File: config.mk
export PLATFORM = ihp-sg13g2
export DESIGN_NAME = pckg_parser_flat
export DESIGN_NICKNAME = d
export VERILOG_FILES = /design/src/rtl/pckg_parser_pkg.sv /design/src/rtl/pckg_parser_if.sv /design/src/rtl/pckg_rx_buf.sv /design/src/rtl/pckg_parser.sv /design/src/flat_wrapper.sv
export SDC_FILE = /design/constraint.sdc
export NUM_CORES = 1
export LEC_CHECK = 0
export BUFFER_PORTS_ARGS = -buffer_cell sg13g2_buf_2
export CAP_MARGIN = 20
export CORE_MARGIN = 17
export CORE_UTILIZATION = 62
export DETAILED_ROUTE_END_ITERATION = 7
export PLACE_DENSITY_LB_ADDON = 0.15
export SYNTH_ARGS = -nofsm -noshare
export SYNTH_HDL_FRONTEND = slang
export SYNTH_SLANG_ARGS = --single-unit
File: constraint.sdc
create_clock -name clk -period 1.6 [get_ports clk]
set_input_delay 0.32 -clock clk [delete_from_list [all_inputs] [get_ports clk]]
set_output_delay 0.32 -clock clk [all_outputs]
set_load 0.005 [all_outputs]
File: src/rtl/pckg_parser_pkg.sv
// Shared definitions for the LVDS packet parser: word widths, header base,
// parser state encoding and drop-reason codes.
// Pure declarations, no logic; imported by the parser, its buffer and its interface.
package pckg_parser_pkg;

  localparam int BUFF_SIZE_DEF       = 8;   // data word / FIFO width
  localparam int DATA_BYTES_SIZE_DEF = 10;  // data words per non-empty packet
  localparam int WORD_W              = 24;  // width of a received LVDS word
  localparam int CNT_W               = 4;   // enough for up to 15 data words

  localparam logic [7:0] HDR_BASE = 8'hF0;

  typedef enum logic [2:0] {
    ST_HUNT  = 3'd0,
    ST_SIZE  = 3'd1,
    ST_DATA  = 3'd2,
    ST_SUM   = 3'd3,
    ST_FLUSH = 3'd4
  } state_t;

  typedef enum logic [1:0] {
    ERR_SIZE    = 2'd0,
    ERR_SUM     = 2'd1,
    ERR_TIMEOUT = 2'd2,
    ERR_OVERRUN = 2'd3
  } err_t;

  // Full 24-bit header word: 0x0000F0 with the channel id in the low nibble.
  function automatic logic [WORD_W-1:0] hdr_word(input int channel_id);
    hdr_word = {16'h0000, HDR_BASE | {4'h0, 4'(channel_id)}};
  endfunction

endpackage

File: src/rtl/pckg_parser_if.sv
// Parser bus: LVDS receive strobe/word in, downstream FIFO write port and status out.
// master = parser side, slave = environment (receiver, FIFO, status consumer).
// Ports: rx_valid/rx_data/fifo_full toward the parser; wr_en_fifo/dat_to_fifo,
//        pkt_ok/empty_pkt/pkt_err/err_code/busy from the parser.
interface pckg_parser_if
  import pckg_parser_pkg::*;
#(
  parameter int BUFF_SIZE = BUFF_SIZE_DEF
);
  logic                 rx_valid;
  logic [WORD_W-1:0]    rx_data;
  logic                 fifo_full;
  logic                 wr_en_fifo;
  logic [BUFF_SIZE-1:0] dat_to_fifo;
  logic                 pkt_ok;
  logic                 empty_pkt;
  logic                 pkt_err;
  logic [1:0]           err_code;
  logic                 busy;

  modport master (
    input  rx_valid, rx_data, fifo_full,
    output wr_en_fifo, dat_to_fifo, pkt_ok, empty_pkt, pkt_err, err_code, busy
  );

  modport slave (
    output rx_valid, rx_data, fifo_full,
    input  wr_en_fifo, dat_to_fifo, pkt_ok, empty_pkt, pkt_err, err_code, busy
  );
endinterface

File: src/rtl/pckg_rx_buf.sv
// Packet payload buffer: DEPTH x WIDTH register file.
// Write is synchronous (one word per clk), read is combinational (0 cycles).
// No backpressure: the parser owns both pointers. Ports: clk, rst, we/waddr/wdata, raddr/rdata.
module pckg_rx_buf
  import pckg_parser_pkg::*;
#(
  parameter int WIDTH = BUFF_SIZE_DEF,
  parameter int DEPTH = DATA_BYTES_SIZE_DEF
) (
  input  logic             clk,
  input  logic             rst,
  input  logic             we,
  input  logic [CNT_W-1:0] waddr,
  input  logic [WIDTH-1:0] wdata,
  input  logic [CNT_W-1:0] raddr,
  output logic [WIDTH-1:0] rdata
);

  logic [WIDTH-1:0] mem [DEPTH];

  // Cleared on reset so the FIFO data output reads 0 out of reset.
  always_ff @(posedge clk) begin
    if (rst) begin
      for (int i = 0; i < DEPTH; i++) mem[i] <= '0;
    end else if (we) begin
      mem[waddr] <= wdata;
    end
  end

  assign rdata = mem[raddr];

endmodule

File: src/rtl/pckg_parser.sv
// LVDS packet parser: hunts header, checks size and 24-bit checksum, buffers payload,
// forwards good packets to a FIFO. Latency: 1 cycle from checksum word to first FIFO word.
// Backpressure: flush stalls while fifo_full; words arriving during flush are dropped (OVERRUN).
// Ports: clk, rst (sync, active high), bus (pckg_parser_if.master).
module pckg_parser
  import pckg_parser_pkg::*;
#(
  parameter int BUFF_SIZE       = BUFF_SIZE_DEF,
  parameter int DATA_BYTES_SIZE = DATA_BYTES_SIZE_DEF,
  parameter int CHANNEL_ID      = 2,
  parameter int TIMEOUT         = 255
) (
  input  logic          clk,
  input  logic          rst,
  pckg_parser_if.master bus
);

  localparam int                IDLE_W     = $clog2(TIMEOUT + 1);
  localparam logic [WORD_W-1:0] HDR        = hdr_word(CHANNEL_ID);
  localparam logic [WORD_W-1:0] SIZE_WORD  = WORD_W'(DATA_BYTES_SIZE);
  localparam logic [CNT_W-1:0]  LAST       = CNT_W'(DATA_BYTES_SIZE - 1);
  localparam logic [IDLE_W-1:0] IDLE_LIMIT = IDLE_W'(TIMEOUT - 1);

  state_t               state, state_nxt;
  logic [CNT_W-1:0]     cnt, cnt_nxt;
  logic [CNT_W-1:0]     rd_ptr, rd_ptr_nxt;
  logic [WORD_W-1:0]    sum, sum_nxt;
  logic [IDLE_W-1:0]    idle, idle_nxt;
  logic                 empty_mode, empty_mode_nxt;
  logic                 ok_nxt, empty_nxt, err_nxt;
  err_t                 code_nxt;
  logic                 pkt_ok_q, empty_pkt_q, pkt_err_q;
  err_t                 err_code_q;
  logic                 buf_we, wr_en, timeout_hit;
  logic [BUFF_SIZE-1:0] data_byte, rd_data;
  logic [WORD_W-1:0]    sum_expect;

  assign data_byte  = bus.rx_data[BUFF_SIZE-1:0];
  assign wr_en      = (state == ST_FLUSH) && !bus.fifo_full;
  assign sum_expect = empty_mode ? '0 : sum;

  // The idle counter holds TIMEOUT-1 in the cycle before expiry; a strobe in that
  // same cycle wins and the word is processed instead.
  assign timeout_hit = (state inside {ST_SIZE, ST_DATA, ST_SUM}) &&
                       !bus.rx_valid && (idle == IDLE_LIMIT);

  pckg_rx_buf #(
    .WIDTH (BUFF_SIZE),
    .DEPTH (DATA_BYTES_SIZE)
  ) u_buf (
    .clk   (clk),
    .rst   (rst),
    .we    (buf_we),
    .waddr (cnt),
    .wdata (data_byte),
    .raddr (rd_ptr),
    .rdata (rd_data)
  );

  always_ff @(posedge clk) begin
    if (rst) state <= ST_HUNT;
    else     state <= state_nxt;
  end

  always_comb begin
    state_nxt      = state;
    cnt_nxt        = cnt;
    rd_ptr_nxt     = rd_ptr;
    sum_nxt        = sum;
    idle_nxt       = '0;
    empty_mode_nxt = empty_mode;
    ok_nxt         = 1'b0;
    empty_nxt      = 1'b0;
    err_nxt        = 1'b0;
    code_nxt       = ERR_SIZE;
    buf_we         = 1'b0;

    if ((state inside {ST_SIZE, ST_DATA, ST_SUM}) && !bus.rx_valid)
      idle_nxt = idle + 1'b1;

    unique case (state)
      ST_HUNT: begin
        if (bus.rx_valid && bus.rx_data == HDR) state_nxt = ST_SIZE;
      end
      ST_SIZE: begin
        if (bus.rx_valid) begin
          if (bus.rx_data == '0) begin
            state_nxt      = ST_SUM;
            empty_mode_nxt = 1'b1;
          end else if (bus.rx_data == SIZE_WORD) begin
            state_nxt      = ST_DATA;
            empty_mode_nxt = 1'b0;
            cnt_nxt        = '0;
            sum_nxt        = '0;
          end else begin
            state_nxt = ST_HUNT;
            err_nxt   = 1'b1;
            code_nxt  = ERR_SIZE;
          end
        end
      end
      ST_DATA: begin
        if (bus.rx_valid) begin
          buf_we  = 1'b1;
          sum_nxt = sum + WORD_W'(data_byte);
          cnt_nxt = cnt + 1'b1;
          if (cnt == LAST) state_nxt = ST_SUM;
        end
      end
      ST_SUM: begin
        if (bus.rx_valid) begin
          if (bus.rx_data == sum_expect) begin
            if (empty_mode) begin
              empty_nxt = 1'b1;
              state_nxt = ST_HUNT;
            end else begin
              ok_nxt     = 1'b1;
              rd_ptr_nxt = '0;
              state_nxt  = ST_FLUSH;
            end
          end else begin
            err_nxt   = 1'b1;
            code_nxt  = ERR_SUM;
            state_nxt = ST_HUNT;
          end
        end
      end
      ST_FLUSH: begin
        if (wr_en) begin
          rd_ptr_nxt = rd_ptr + 1'b1;
          if (rd_ptr == LAST) state_nxt = ST_HUNT;
        end
        // The receiver cannot be stalled, so a word arriving mid-flush is lost.
        if (bus.rx_valid) begin
          err_nxt  = 1'b1;
          code_nxt = ERR_OVERRUN;
        end
      end
      default: state_nxt = ST_HUNT;
    endcase

    if (timeout_hit) begin
      state_nxt = ST_HUNT;
      err_nxt   = 1'b1;
      code_nxt  = ERR_TIMEOUT;
    end
  end

  always_ff @(posedge clk) begin
    if (rst) begin
      cnt         <= '0;
      rd_ptr      <= '0;
      sum         <= '0;
      idle        <= '0;
      empty_mode  <= 1'b0;
      pkt_ok_q    <= 1'b0;
      empty_pkt_q <= 1'b0;
      pkt_err_q   <= 1'b0;
      err_code_q  <= ERR_SIZE;
    end else begin
      cnt         <= cnt_nxt;
      rd_ptr      <= rd_ptr_nxt;
      sum         <= sum_nxt;
      idle        <= idle_nxt;
      empty_mode  <= empty_mode_nxt;
      pkt_ok_q    <= ok_nxt;
      empty_pkt_q <= empty_nxt;
      pkt_err_q   <= err_nxt;
      err_code_q  <= code_nxt;
    end
  end

  assign bus.wr_en_fifo  = wr_en;
  assign bus.dat_to_fifo = rd_data;
  assign bus.pkt_ok      = pkt_ok_q;
  assign bus.empty_pkt   = empty_pkt_q;
  assign bus.pkt_err     = pkt_err_q;
  assign bus.err_code    = err_code_q;
  assign bus.busy        = (state != ST_HUNT);

endmodule
File: src/flat_wrapper.sv
// flat-port wrapper written by rule: the top's interface ports become plain ports
module pckg_parser_flat import pckg_parser_pkg::*;
#(
  parameter int BUFF_SIZE       = BUFF_SIZE_DEF,
  parameter int DATA_BYTES_SIZE = DATA_BYTES_SIZE_DEF,
  parameter int CHANNEL_ID      = 2,
  parameter int TIMEOUT         = 255
)
  (clk, rst, bus_rx_valid, bus_rx_data, bus_fifo_full, bus_wr_en_fifo, bus_dat_to_fifo, bus_pkt_ok, bus_empty_pkt, bus_pkt_err, bus_err_code, bus_busy);
  pckg_parser_if #(.BUFF_SIZE(BUFF_SIZE)) bus_i ();
  input  logic clk;
  input  logic rst;
  input wire logic [$bits(bus_i.rx_valid)-1:0] bus_rx_valid;
  input wire logic [$bits(bus_i.rx_data)-1:0] bus_rx_data;
  input wire logic [$bits(bus_i.fifo_full)-1:0] bus_fifo_full;
  output wire logic [$bits(bus_i.wr_en_fifo)-1:0] bus_wr_en_fifo;
  output wire logic [$bits(bus_i.dat_to_fifo)-1:0] bus_dat_to_fifo;
  output wire logic [$bits(bus_i.pkt_ok)-1:0] bus_pkt_ok;
  output wire logic [$bits(bus_i.empty_pkt)-1:0] bus_empty_pkt;
  output wire logic [$bits(bus_i.pkt_err)-1:0] bus_pkt_err;
  output wire logic [$bits(bus_i.err_code)-1:0] bus_err_code;
  output wire logic [$bits(bus_i.busy)-1:0] bus_busy;
  assign bus_i.rx_valid = bus_rx_valid;
  assign bus_i.rx_data = bus_rx_data;
  assign bus_i.fifo_full = bus_fifo_full;
  assign bus_wr_en_fifo = bus_i.wr_en_fifo;
  assign bus_dat_to_fifo = bus_i.dat_to_fifo;
  assign bus_pkt_ok = bus_i.pkt_ok;
  assign bus_empty_pkt = bus_i.empty_pkt;
  assign bus_pkt_err = bus_i.pkt_err;
  assign bus_err_code = bus_i.err_code;
  assign bus_busy = bus_i.busy;
  pckg_parser #(.BUFF_SIZE(BUFF_SIZE), .DATA_BYTES_SIZE(DATA_BYTES_SIZE), .CHANNEL_ID(CHANNEL_ID), .TIMEOUT(TIMEOUT)) u_core (.clk(clk), .rst(rst), .bus(bus_i));
endmodule
==> results.sh <==
export IMPL_rsz0062_at_grt="yes"
export IMPL_diodes=0
export IMPL_setup_viol=8
export IMPL_drc=0
export IMPL_final_area_sq_um=22160
export IMPL_grt_max_degree=17
export IMPL_area_growth_pct=20.47
export IMPL_grt_pass1_wl_mm=55.18
export IMPL_synth_cell_types=40
export IMPL_cts_tree="done"
export IMPL_netlist_area_sq_um=18390
export IMPL_cp_num_buf_inv=2
export IMPL_cp_required_ns=1.28
export IMPL_worstHoldPathType="in2reg"
export IMPL_routed_wl_mm=35.08
export IMPL_seqCellArea_sq_um=8872
export IMPL_start_kind="flop"
export IMPL_clock_latency_ns=0.37
export IMPL_clock_fmax_mhz=593.8
export IMPL_cts_sinks=181
export IMPL_crit_type="reg2out"
export IMPL_die_height_um=206.2
export IMPL_grt_pass1_vias=8386
export IMPL_coreArea_sq_um=29230
export IMPL_outcome="finished with violations"
export IMPL_max_vdd_ir_drop_mv=8.441
export IMPL_power_leakage_nw=580.7
export IMPL_drt_iter0_drc=537
export IMPL_cpMostUsedCell="mux4_1"
export IMPL_gr_total_overflow=0
export IMPL_period_share_pct=105.3
export IMPL_synth_ff_type="dfrbpq_1"
export IMPL_hold_buffers=0
export IMPL_io_buffers=42
export IMPL_vias=8423
export IMPL_synth_top_cell_area_share_pct=48.21
export IMPL_yosys_top_cells_area="dfrbpq_1 (48%), mux4_1 (8.3%), o21ai_1 (7.5%)"
export IMPL_fin_crit_ns=1.684
export IMPL_path_cells="buf_8 -> mux4_1 -> mux4_1 -> buf_2"
export IMPL_hpwl_mm=26.70
export IMPL_nets=1413
export IMPL_worst_slew_pin_slew_ns=0.3604
export IMPL_clockBufferDepth=3
export IMPL_cts_buffers=49
export IMPL_drive_gt1_share_pct=12.55
export IMPL_drt_vias_per_instance=6.042
export IMPL_postSynthCellCount=1035
export IMPL_tapCellCount=0
export IMPL_finalClockSkew_ns=0.005739
export IMPL_root_buffer="buf_8"
export IMPL_violations="max-fanout violations, negative setup slack"
export IMPL_grt_usage_pct=11.06
export IMPL_gp_congestion=0.5179
export IMPL_htree_num_levels=5
export IMPL_dieArea_sq_um=42530
export IMPL_yosys_area_top_type="dfrbpq_1"
export IMPL_synth_warnings=1
export IMPL_final_antenna_net_count=0
export IMPL_hold_viol_final=0
export IMPL_cp_top_family="multiplexers"
export IMPL_path_max_fanout=7
export IMPL_antenna_found_initial=0
export IMPL_die_x_um=206.2
export IMPL_maxCapViolations=0
export IMPL_path_clk_slew_ns=0.03
export IMPL_ys_seq_elements=181
export IMPL_fillers=1249
export IMPL_drv_fanout=1
export IMPL_io_pins=43
export IMPL_yosysSeqAreaShare_pct=48.21
export IMPL_rows=45
export IMPL_end_kind="output pin"
export IMPL_start_util_pct=62.92
export IMPL_multiInputGateArea_sq_um=8158
export IMPL_max_stage_delay_ns=0.26
export IMPL_dpl_cell_area_sq_um=20480
export IMPL_wl_per_cell_um=25.17
export IMPL_timing_final_ws_setup_ns=-0.08414
export IMPL_crit_slowest_cell="mux4_1"
export IMPL_powerDensity_nw_per_um2=506.4
export IMPL_drv_slew=0
export IMPL_finalSetupTns_ns=-0.5718
export IMPL_synth_avg_cell_area_sq_um=17.77
export IMPL_maxSlewHeadroom_pct=85.63
export IMPL_worstPathArrival_ns=1.36
export IMPL_first_pass_iters=5
==> final timing paths <==
check,to,cells past startpoint,from,slack (ns)
hold reg to reg,u_core.u_buf.mem[12][7]$_DFFE_PP_,2,u_core.u_buf.mem[12][7]$_DFFE_PP_,0.28
setup / recovery,bus_dat_to_fifo[3],4,flop,-0.08
hold / removal,u_core.bus.err_code[1]$_SDFF_PP0_,3,bus_rx_valid,0.27
setup reg to reg,u_core.u_buf.mem[6][4]$_SDFFCE_PN0P_,7,u_core.state[0]$_SDFFE_PP0P_,0.08
==> worst min-delay path: stages <==
cell and delay, ns:
buf_2 0.11, nand2_1 0.05, a21oi_1 0.10
==> metrics by stage <==
stage | power [mW] | instances | utilization, % | setup slack, ns | hold slack (ns)
3_3_place_gp | 6.784 | 1329 | 70.07 | -0.08391 | 0.2700
3_5_place_dp | 6.792 | 1329 | 70.07 | -0.1136 | 0.2764
5_1_grt | 11.50 | 1394 | 75.80 | -0.1516 | 0.2527
2_1_floorplan | 6.655 | 1215 | - | 0.09095 | 0.2622
6_report | 11.22 | 1394 | 75.80 | -0.08414 | 0.2666
4_1_cts | 11.23 | 1391 | 75.70 | -0.1182 | 0.2162
==> power breakdown <==
group	internal (mW)	switching [mW]
Sequential	6.19	0.0354
Clock	2.99	1.47
Combinational	0.222	0.316
Total	9.39	1.83
==> cell families (layout without fill, tap and decap cells) <==
logic type / Yosys count / after routing / synth area share (%)
simple gates: 412 / 412 / 21.19
compound gates: 218 / 218 / 11.22
xor+xnor: 31 / 31 / 2.447
other cells: 1 / 181 / 0.03946
mux: 52 / 52 / 9.471
flops: 181 / 181 / 48.21
buf+inv: 140 / 319 / 7.419
==> cells in the final DEF, fill, tap and decap left out, drive strengths merged, types with 5 or more instances in the layout <==
cell type	instances
a21oi	36
tiehi	181
nor3	24
o21ai	153
mux2	12
nand3	32
and3	6
nand2	103
nor2b	26
dfrbpq	181
nand4	24
inv	40
a22oi	16
or2	5
mux4	40
nand3b	71
nor4	11
a21o	10
nor2	70
buf	279
and2	15
xor2	15
nand2b	17
xnor2	16
==> synth_stat cells, types with 20 or more instances <==
cell      number
a21oi_1       35
buf_1         56
buf_2         33
dfrbpq_1     181
inv_1         28
mux4_1        40
nand2_1       98
nand3_1       32
nand3b_1      71
nand4_1       24
nor2_1        68
nor2b_1       26
nor3_1        20
o21ai_1      153
==> layout make-up <==
class	count	share of cell area, %
Tie cell	181	5.929
Multi-Input combinational cell	713	36.82
Clock inverter	11	0.2702
Inverter	29	0.7206
Clock buffer	49	6.788
Timing Repair Buffer	230	9.433
Sequential cell	181	40.04
==> metal layers <==
| metal | vias up | track usage [%] | wire length, um | part of all wire (%) |
|---|---|---|---|---|
| Metal1 | 4339 | - | - | - |
| Metal2 | 3827 | 28.78 | 19070 | 54 |
| Metal3 | 251 | 16.70 | 14630 | 42 |
| Metal5 | - | 0 | 25 | 0.071 |
| Metal4 | 6 | 0.05219 | 1358 | 3.9 |
==> registers in the layout, indices dropped and copies added (netlist names), named ones only <==
| name | flops |
|---|---|
| u_core.empty_mode | 1 |
| u_core.cnt | 4 |
| u_core.bus.pkt_ok | 1 |
| u_core.sum | 24 |
| u_core.u_buf.mem | 128 |
| u_core.idle | 8 |
| u_core.bus.err_code | 2 |
| u_core.bus.pkt_err | 1 |
| u_core.bus.empty_pkt | 1 |
| u_core.state | 3 |
| u_core.rd_ptr | 4 |
==> what timing repair did <==
action / 4_1_cts / 5_1_grt
resized for setup: 12 / 3
endpoints found under the setup margin: 9 / 12
setup buffers: 2 / 3
pin swaps: 0 / 1
(Power assumes the default switching activity.)
